### src/rtl/cdc_pulse_data_tx.sv
// cdc_pulse_data_tx: source-side feeder for the cdc_pulse_data bridge.
// Buffers a valid/ready byte stream in a small FIFO and hands one word at a
// time to the bridge as a single-cycle out_vld pulse. It waits for the bridge
// to drop `active` before it issues the next word.
// Optional feature macro: CDC_PULSE_DATA_TX_STAT_EN adds the sent_cnt and
// drop_cnt statistics ports.
module cdc_pulse_data_tx #(
    parameter int DW    = 8,
    parameter int DEPTH = 4,
    parameter int AW    = $clog2(DEPTH)
) (
    input  logic          s_clk,
    input  logic          s_rstn,
    input  logic [DW-1:0] in_data,
    input  logic          in_vld,
    output logic          in_rdy,
    output logic [DW-1:0] out_din,
    output logic          out_vld,
    input  logic          active,
    output logic [AW:0]   level
`ifdef CDC_PULSE_DATA_TX_STAT_EN
    ,
    output logic [15:0]   sent_cnt,
    output logic [15:0]   drop_cnt
`endif
);

    localparam logic [AW:0] FULL_LEVEL = (AW + 1)'(DEPTH);

    typedef enum logic [1:0] {
        ST_IDLE = 2'd0,
        ST_SEND = 2'd1,
        ST_BUSY = 2'd2
    } state_t;

    state_t            state_reg;
    state_t            state_next;
    logic [AW:0]       wr_ptr_reg;
    logic [AW:0]       rd_ptr_reg;
    logic [DW-1:0]     mem [DEPTH];
    logic [DW-1:0]     out_din_reg;
    logic              out_vld_reg;
    logic              push;
    logic              pop;

    // The pointers carry one extra wrap bit, so their difference is the occupancy 0..DEPTH.
    assign level   = wr_ptr_reg - rd_ptr_reg;
    // A push into a full FIFO is refused, even when a pop happens in the same cycle.
    assign in_rdy  = (level != FULL_LEVEL);
    assign push    = in_vld && in_rdy;
    assign out_din = out_din_reg;
    assign out_vld = out_vld_reg;

    // Next-state and pop decision: issue only from IDLE, with data present and the bridge quiet.
    always_comb begin
        state_next = state_reg;
        pop        = 1'b0;
        case (state_reg)
            ST_IDLE: begin
                if ((level != '0) && !active) begin
                    pop        = 1'b1;
                    state_next = ST_SEND;
                end
            end
            ST_SEND: begin
                state_next = ST_BUSY;
            end
            ST_BUSY: begin
                if (!active) begin
                    state_next = ST_IDLE;
                end
            end
            default: begin
                state_next = ST_IDLE;
            end
        endcase
    end

    // FSM state register.
    always_ff @(posedge s_clk or negedge s_rstn) begin
        if (!s_rstn) begin
            state_reg <= ST_IDLE;
        end else begin
            state_reg <= state_next;
        end
    end

    // FIFO storage. It has no reset, so it can map onto distributed or block RAM.
    always_ff @(posedge s_clk) begin
        if (push) begin
            mem[wr_ptr_reg[AW-1:0]] <= in_data;
        end
    end

    // FIFO pointers. A reset discards every queued word.
    always_ff @(posedge s_clk or negedge s_rstn) begin
        if (!s_rstn) begin
            wr_ptr_reg <= '0;
            rd_ptr_reg <= '0;
        end else begin
            if (push) begin
                wr_ptr_reg <= wr_ptr_reg + 1'b1;
            end
            if (pop) begin
                rd_ptr_reg <= rd_ptr_reg + 1'b1;
            end
        end
    end

    // Registered pulse toward the bridge. Data is forced to zero outside the pulse.
    // A pop needs level!=0 and a push needs level!=DEPTH, so the read and write
    // addresses always differ when both happen in one cycle.
    always_ff @(posedge s_clk or negedge s_rstn) begin
        if (!s_rstn) begin
            out_vld_reg <= 1'b0;
            out_din_reg <= '0;
        end else begin
            out_vld_reg <= pop;
            out_din_reg <= pop ? mem[rd_ptr_reg[AW-1:0]] : '0;
        end
    end

`ifdef CDC_PULSE_DATA_TX_STAT_EN
    logic [15:0] sent_cnt_reg;
    logic [15:0] drop_cnt_reg;

    assign sent_cnt = sent_cnt_reg;
    assign drop_cnt = drop_cnt_reg;

    // Statistics: sent count wraps; drop count (refused pushes) saturates.
    always_ff @(posedge s_clk or negedge s_rstn) begin
        if (!s_rstn) begin
            sent_cnt_reg <= '0;
            drop_cnt_reg <= '0;
        end else begin
            if (pop) begin
                sent_cnt_reg <= sent_cnt_reg + 16'd1;
            end
            if (in_vld && !in_rdy && (drop_cnt_reg != 16'hFFFF)) begin
                drop_cnt_reg <= drop_cnt_reg + 16'd1;
            end
        end
    end
`endif

endmodule

### config.mk
export PLATFORM = asap7
export DESIGN_NAME = cdc_pulse_data_tx
export DESIGN_NICKNAME = d
export VERILOG_FILES = /design/src/rtl/cdc_pulse_data_tx.sv
export SDC_FILE = /design/constraint.sdc
export NUM_CORES = 1
export LEC_CHECK = 0
export ABC_AREA = 1
export ABC_CLOCK_PERIOD_IN_PS = 500
export BUFFER_PORTS_ARGS = -buffer_cell BUFx2_ASAP7_75t_R
export CORE_UTILIZATION = 54
export CORNER = WC
export CTS_CLUSTER_DIAMETER = 10
export DETAILED_ROUTE_END_ITERATION = 16
export GPL_ROUTABILITY_DRIVEN = 0
export PLACE_DENSITY = 0.87
export SYNTH_ARGS = -nofsm -noshare
export SYNTH_HDL_FRONTEND = slang
export SYNTH_SLANG_ARGS = --single-unit
export TNS_END_PERCENT = 20
### constraint.sdc
# times in ps, capacitances in fF
create_clock -name s_clk -period 500 [get_ports s_clk]
set_input_delay 25 -clock s_clk [delete_from_list [all_inputs] [get_ports s_clk]]
set_output_delay 25 -clock s_clk [all_outputs]
set_load 1 [all_outputs]
==> flow_summary_export.csv, run 1 <==
group,metric,value,unit
pwr,combPwrFrac,0.604,
sta,period_share,0.967,
sta,setup-violations-final,0,
route,viasPerCell,5.97,
synth,syn_inst,285,
sta,rsz0062_at_grt,"false",
grt,grtUsageTotal,0.0725,
critical_path,r2r_start,"wr_ptr_reg[0]$_DFFE_PN0P_",
grt,grt_max_degree,23,
sta,finalCriticalPeriod,484,ps
route,vias,2418,
sta,worstMarginPinSlew,165,ps
die,rows,32,
synth,avgSynthCellArea,0.144,um2
route,drt_iter0_markers,36,
cells_and_area,fill_cells,369,
grt,grt_pass1_vias,2387,
critical_path,rr_endpoint,"mem[3][3]$_DFFE_PP_",
clock_tree,htree_num_levels,2,
cells_and_area,nets,353,
pwr,power_frac_seq,0.300,
synth,synth_async_sr_flop_share,0.347,
route,wire_per_inst,1.52,um
sta,finalHoldViolations,0,
die,die_w,10.7,um
sta,clock_skew,9.61,ps
pwr,peakVddDrop,3.97,mV
sta,max-slew-margin-rel,0.485,
clock_tree,clkSinkCount,49,
synth,yosys_warnings,1,
synth,synth-seq-cells,49,
place,portBuffers,24,
hold_path,min_path_type,"input port to register",
synth,yosysMostFrequentCell,"INVx1",
cells_and_area,final_area,46.4,um2
die,ios,25,
route,remaining_drc_errors,0,
flow_run,drv_cap,0,
pwr,power_leakage,432,nW
grt,grt.overflow.total,0,
clock_tree,insertion_delay,86,ps
critical_path,worst-r2r-setup-slack,16,ps
place,dpl-instance-area,44.3,um2
hold_path,min_to,"mem[1][2]$_DFFE_PP_",
critical_path,crit_type,"register to register",
pwr,power_density,12700,nW/um2
critical_path,arrival,549,ps
clock_tree,cts_tree,"done",
die,initial_core_util,0.548,
clock_tree,clk_path_buf_depth,2,
route,wl,617,um
route,ant_nets,0,
cells_and_area,drive_gt1_frac,0.367,
hold_path,holdPathStages,4,
cells_and_area,largest_reg_flops,32,
clock_tree,path_clk_slew,70,ps
critical_path,crit_fanout,12,
die,coreArea,75.1,um2
synth,synth_top_area_share,0.227,
clock_tree,cts_root_buf,"BUFx2",
critical_path,ff2ff_path_depth,10,
sta,fmax,2.07,GHz
synth,synth.area.top_cells,"DFFHQNx1 23%, DFFASRHQNx1 16%, NAND3x1 12%",
status,status,"complete, no violations",
critical_path,crit_required,565,ps
pwr,switching_share,0.427,
synth,synth.distinct_cells,25,
critical_path,cp-end-kind,"register",
die,die_area,115,um2
synth,synth_top_cell_by_area,"DFFHQNx1",
die,die_h,10.7,um
pwr,p_total,0.589,mW
pwr,p_sw,0.251,mW
cells_and_area,diodes,0,
hold_path,hp-start,"in_data[2]",
pwr,internal_power,0.337,mW
synth,synthFlopType,"DFFHQNx1",
pwr,power.share.clock,0.097,
route,first_pass_iters,3,
place,hpwl,458,um
synth,yosys-top-cells-count,"51 x INVx1, 39 x OAI21x1, 32 x DFFHQNx1, 32 x NAND3x1, 25 x OA21x2",
sta,slew_viol_final,0,
critical_path,start_kind,"register",
cells_and_area,syn_to_final_growth,12.8,%
synth,netlist_area,41.2,um2
clock_tree,numCtsBuffers,5,
synth,ys_seq_area_frac,0.383,
grt,grt_pass1_wl,1060,um
## placed cells by master (no fill, tap or decap), drive strengths merged
cell type  netlist  final
BUF             20     60
OAI21           39     39
NOR2             7      7
FA               1      1
OA21            25     25
XOR2             7      7
AND2             3      3
XNOR2            2      2
DFFASRHQN       17     17
DFFHQN          32     32
INV             53     53
NAND3           32     32
AO22             8      8
NAND2           37     37
AOI21            1      1
TIEHI            1     17
## timing repair
item,in CTS,in global routing
pin swaps,1,0
hold buffers,12,2
hold endpoints to repair,53,2
gates resized for setup,0,3
setup buffers,1,0
endpoints found under the setup margin,9,18
## critical path, cell delays in order (launching register included)
cell and delay (ps):
DFFASRHQNx1 112, INVx2 27, NOR2x2 20, FAx1 82, BUFx3 40, NOR2x2 24
INVx2 18, OAI21x1 26, BUFx3 57, OAI21x1 30, NAND2x2 26
## area by class of cell
type	count	area (um2)	area share
clock buffer	8	0.991	0.0214
inverter	53	2.39	0.0515
multi-input combinational	162	20.6	0.444
sequential	49	15.8	0.340
tap	64	1.87	0.0402
tie	17	0.744	0.0160
timing repair buffer	52	4.04	0.0870
## kinds of logic after synthesis
logic type                 count (synthesis)  synth area share
and+or+nand+nor                           79             0.259
adders and majority gates                  1           0.00496
xor gates and xnor gates                   9            0.0354
other                                      1           0.00106
DFF                                       49             0.383
buffers and inverters                     73             0.116
AOI/OAI and AO/OA                         73             0.201
## stage by stage
step / std cells / utilization / setup slack, ps / hold slack [ps] / TNS (ps)
final: 405 / 0.618 / 16.3 / 2.87 / 0
after global routing: 405 / 0.618 / 0.598 / 0.474 / 0
after CTS: 403 / 0.615 / 0.915 / 2.72 / 0
after detailed placement: 382 / 0.589 / 6.24 / 48.2 / 0
after global placement: 382 / 0.589 / 18.6 / 47.6 / 0
after floorplan: 301 / - / -35.3 / -3.25 / -1229
## how the worst max path moves through the flow
stage	startpoint	end	slack, ps
2_1_floorplan	wr_ptr_reg[0]$_DFFE_PN0P_	mem[3][0]$_DFFE_PP_	-35
3_3_place_gp	wr_ptr_reg[0]$_DFFE_PN0P_	wr_ptr_reg[1]$_DFFE_PN0P_	19
3_5_place_dp	wr_ptr_reg[0]$_DFFE_PN0P_	wr_ptr_reg[1]$_DFFE_PN0P_	6
4_1_cts	wr_ptr_reg[0]$_DFFE_PN0P_	mem[3][7]$_DFFE_PP_	0.9
5_1_grt	wr_ptr_reg[0]$_DFFE_PN0P_	mem[0][5]$_DFFE_PP_	0.6
6_report	wr_ptr_reg[0]$_DFFE_PN0P_	mem[3][3]$_DFFE_PP_	16
## power groups by stage
stage	clock network [mW]	registers, mW	logic [mW]
floorplan	0	0.181	0.321
global placement	0	0.180	0.347
detailed placement	0	0.180	0.350
CTS	0.0569	0.176	0.356
global route	0.0598	0.179	0.374
finish	0.0569	0.176	0.355
## per-layer routing
layer | up-vias | GRT usage | wire, um
M7 | - | 0 | 0
M4 | 16 | 0.0165 | 49
M2 | 1315 | 0.156 | 221
M6 | 0 | 0 | 0
M3 | 104 | 0.160 | 329
M1 | 983 | - | -
M5 | 0 | 0.0183 | 15
(Power assumes the default switching activity.)
==> run 2, diff against run 1 <==
--- a/config.mk
+++ b/config.mk
@@ -7,13 +7,14 @@
 export LEC_CHECK = 0
 export ABC_AREA = 1
 export ABC_CLOCK_PERIOD_IN_PS = 500
-export BUFFER_PORTS_ARGS = -buffer_cell BUFx2_ASAP7_75t_R
+export BUFFER_PORTS_ARGS = -buffer_cell BUFx4_ASAP7_75t_R
 export CORE_UTILIZATION = 54
 export CORNER = WC
 export CTS_CLUSTER_DIAMETER = 10
 export DETAILED_ROUTE_END_ITERATION = 16
 export GPL_ROUTABILITY_DRIVEN = 0
 export PLACE_DENSITY = 0.87
+export SLEW_MARGIN = 20
 export SYNTH_ARGS = -nofsm -noshare
 export SYNTH_HDL_FRONTEND = slang
 export SYNTH_SLANG_ARGS = --single-unit
==> run 2 against run 1 <==
Against the previous run:
- via count did not move
- power rose by 0.10%
- sequential share of layout area fell by 0.19 points
- combinational power rose by 4%
- hold slack improved by 4.9 ps
- utilization rose by 0.35 points
- final cell count fell by 0.74%
- maximum frequency rose by 1.3%
- clock-buffer cell count fell by 2
- clock power fell by 21%
- flip-flop and latch count did not move
- largest cell class unchanged
==> flow_summary_export.csv, run 2 (synthesis gave the netlist of run 1 again) <==
group,metric,value,unit
critical_path,crit_fanout,4,
cells_and_area,final_area,46.7,um2
route,viasPerCell,6.01,
route,m2_length,236,um
clock_tree,htree_num_levels,2,
grt,grt_max_degree,21,
grt,grt_pass1_wl,1070,um
die,coreArea,75.1,um2
cells_and_area,nets,350,
grt,grt.overflow.total,0,
sta,worstMarginPinSlew,164,ps
clock_tree,cts_root_buf,"BUFx2",
hold_path,min_path_type,"input port to register",
grt,grt_pass1_vias,2343,
route,wire_per_inst,1.55,um
place,hpwl,478,um
cells_and_area,fin_util,0.622,
sta,fmax,2.09,GHz
clock_tree,clkSinkCount,49,
cells_and_area,largest_reg_flops,32,
status,status,"complete, no violations",
pwr,p_total,0.589,mW
pwr,peakVddDrop,3.94,mV
critical_path,ff2ff_path_depth,9,
grt,grtUsageTotal,0.0733,
critical_path,endpoint,"in_rdy",
cells_and_area,mostFrequentLayoutCells,"49 x INVx1, 39 x OAI21x1, 32 x NAND3x1, 32 x DFFHQNx1",
clock_tree,cts_tree,"done",
flow_run,drv_cap,0,
route,wl_m3,325,um
route,vias,2418,
die,die_h,10.7,um
cells_and_area,fill_cells,365,
route,remaining_drc_errors,0,
sta,setup-violations-final,0,
clock_tree,numCtsBuffers,5,
clock_tree,clk_path_buf_depth,2,
sta,period_share,0.955,
route,wl,624,um
place,portBuffers,24,
critical_path,critPathLaunch,"wr_ptr_reg[0]$_DFFE_PN0P_",
critical_path,r2r_start,"wr_ptr_reg[0]$_DFFE_PN0P_",
clock_tree,path_clk_slew,69,ps
critical_path,start_kind,"register",
critical_path,crit_required,475,ps
cells_and_area,diodes,0,
place,pre_cts_ws,11.2,ps
critical_path,cp-end-kind,"output pin",
sta,finalHoldViolations,0,
cells_and_area,final_common_cell,"INVx1",
sta,slew_viol_final,0,
die,initial_core_util,0.548,
die,rows,32,
sta,max-slew-margin-rel,0.488,
sta,rsz0062_at_grt,"false",
pwr,power_leakage,449,nW
route,first_pass_iters,4,
critical_path,crit_type,"register to output pin",
route,drt_iter0_markers,45,
critical_path,worst-r2r-setup-slack,23,ps
cells_and_area,syn_to_final_growth,13.5,%
sta,holdWs,7.79,ps
critical_path,arrival,453,ps
die,ios,25,
die,die_area,115,um2
critical_path,rr_endpoint,"mem[2][2]$_DFFE_PP_",
place,dpl-instance-area,44.9,um2
route,dr_wl_m4,47,um
sta,layout_setup_ws,22.4,ps
die,die_w,10.7,um
sta,finalCriticalPeriod,478,ps
pwr,power_density,12600,nW/um2
route,top_layer_used,"M5",
clock_tree,insertion_delay,86,ps
sta,clock_skew,9.14,ps
route,ant_nets,0,
cells_and_area,drive_gt1_frac,0.364,
## run 2: layer usage
layer,track usage,vias up
M3,0.155,103
M5,0.0168,0
M7,0,-
M6,0,0
M4,0.0197,19
M2,0.165,1318
M1,-,978
## run 2: power breakdown
part	leakage [nW]	internal, mW	switching, mW
clock	11.1	0.0161	0.0288
sequential	131	0.161	0.0153
combinational	308	0.160	0.208
total	449	0.337	0.252
## run 2: layout make-up
type                    count  area, um2  share of cell area
multi-input cells         162       20.6               0.441
flip-flops and latches     49       15.8               0.338
repair buffers             49       4.59              0.0983
inverters                  53       2.39              0.0512
well taps                  64       1.87              0.0400
tie cells                  17      0.744              0.0159
clock buffers               6      0.569              0.0122
clock inverters             2      0.146             0.00312
## run 2: per-stage QoR
stage | cells | setup TNS (ps)
4_1_cts | 401 | 0
3_5_place_dp | 380 | 0
5_1_grt | 402 | 0
3_3_place_gp | 380 | 0
6_report | 402 | 0
2_1_floorplan | 301 | -1229
## run 2: what timing repair did
action / CTS / global route
setup buffers: 1 / 1
hold buffers: 12 / 0
pin swaps: 1 / 4
setup endpoints to repair: 3 / 22
resized for setup: 0 / 4
endpoints found under the hold margin: 52 / 0
## run 2: worst min-delay path by stage
| stage | startpoint | to | slack [ps] | depth (start not counted) |
|---|---|---|---|---|
| 2_1_floorplan | s_rstn | out_din[0]$_DFF_PN0_ | -3 | 0 |
| 3_3_place_gp | s_rstn | state_reg[1]$_DFFE_PN0P_ | 39 | 1 |
| 3_5_place_dp | s_rstn | rd_ptr_reg[0]$_DFFE_PN0P_ | 40 | 1 |
| 4_1_cts | in_data[4] | mem[1][4]$_DFFE_PP_ | 7 | 4 |
| 5_1_grt | in_data[4] | mem[1][4]$_DFFE_PP_ | 5 | 4 |
| 6_report | in_data[3] | mem[2][3]$_DFFE_PP_ | 8 | 4 |
## run 2: critical path, stage by stage (launching register included)
cell,delay (ps)
DFFASRHQNx1,113
INVx2,27
NOR2x2,20
FAx1,39
XOR2x2,55
XOR2x2,63
NAND2x1,20
BUFx4f,29
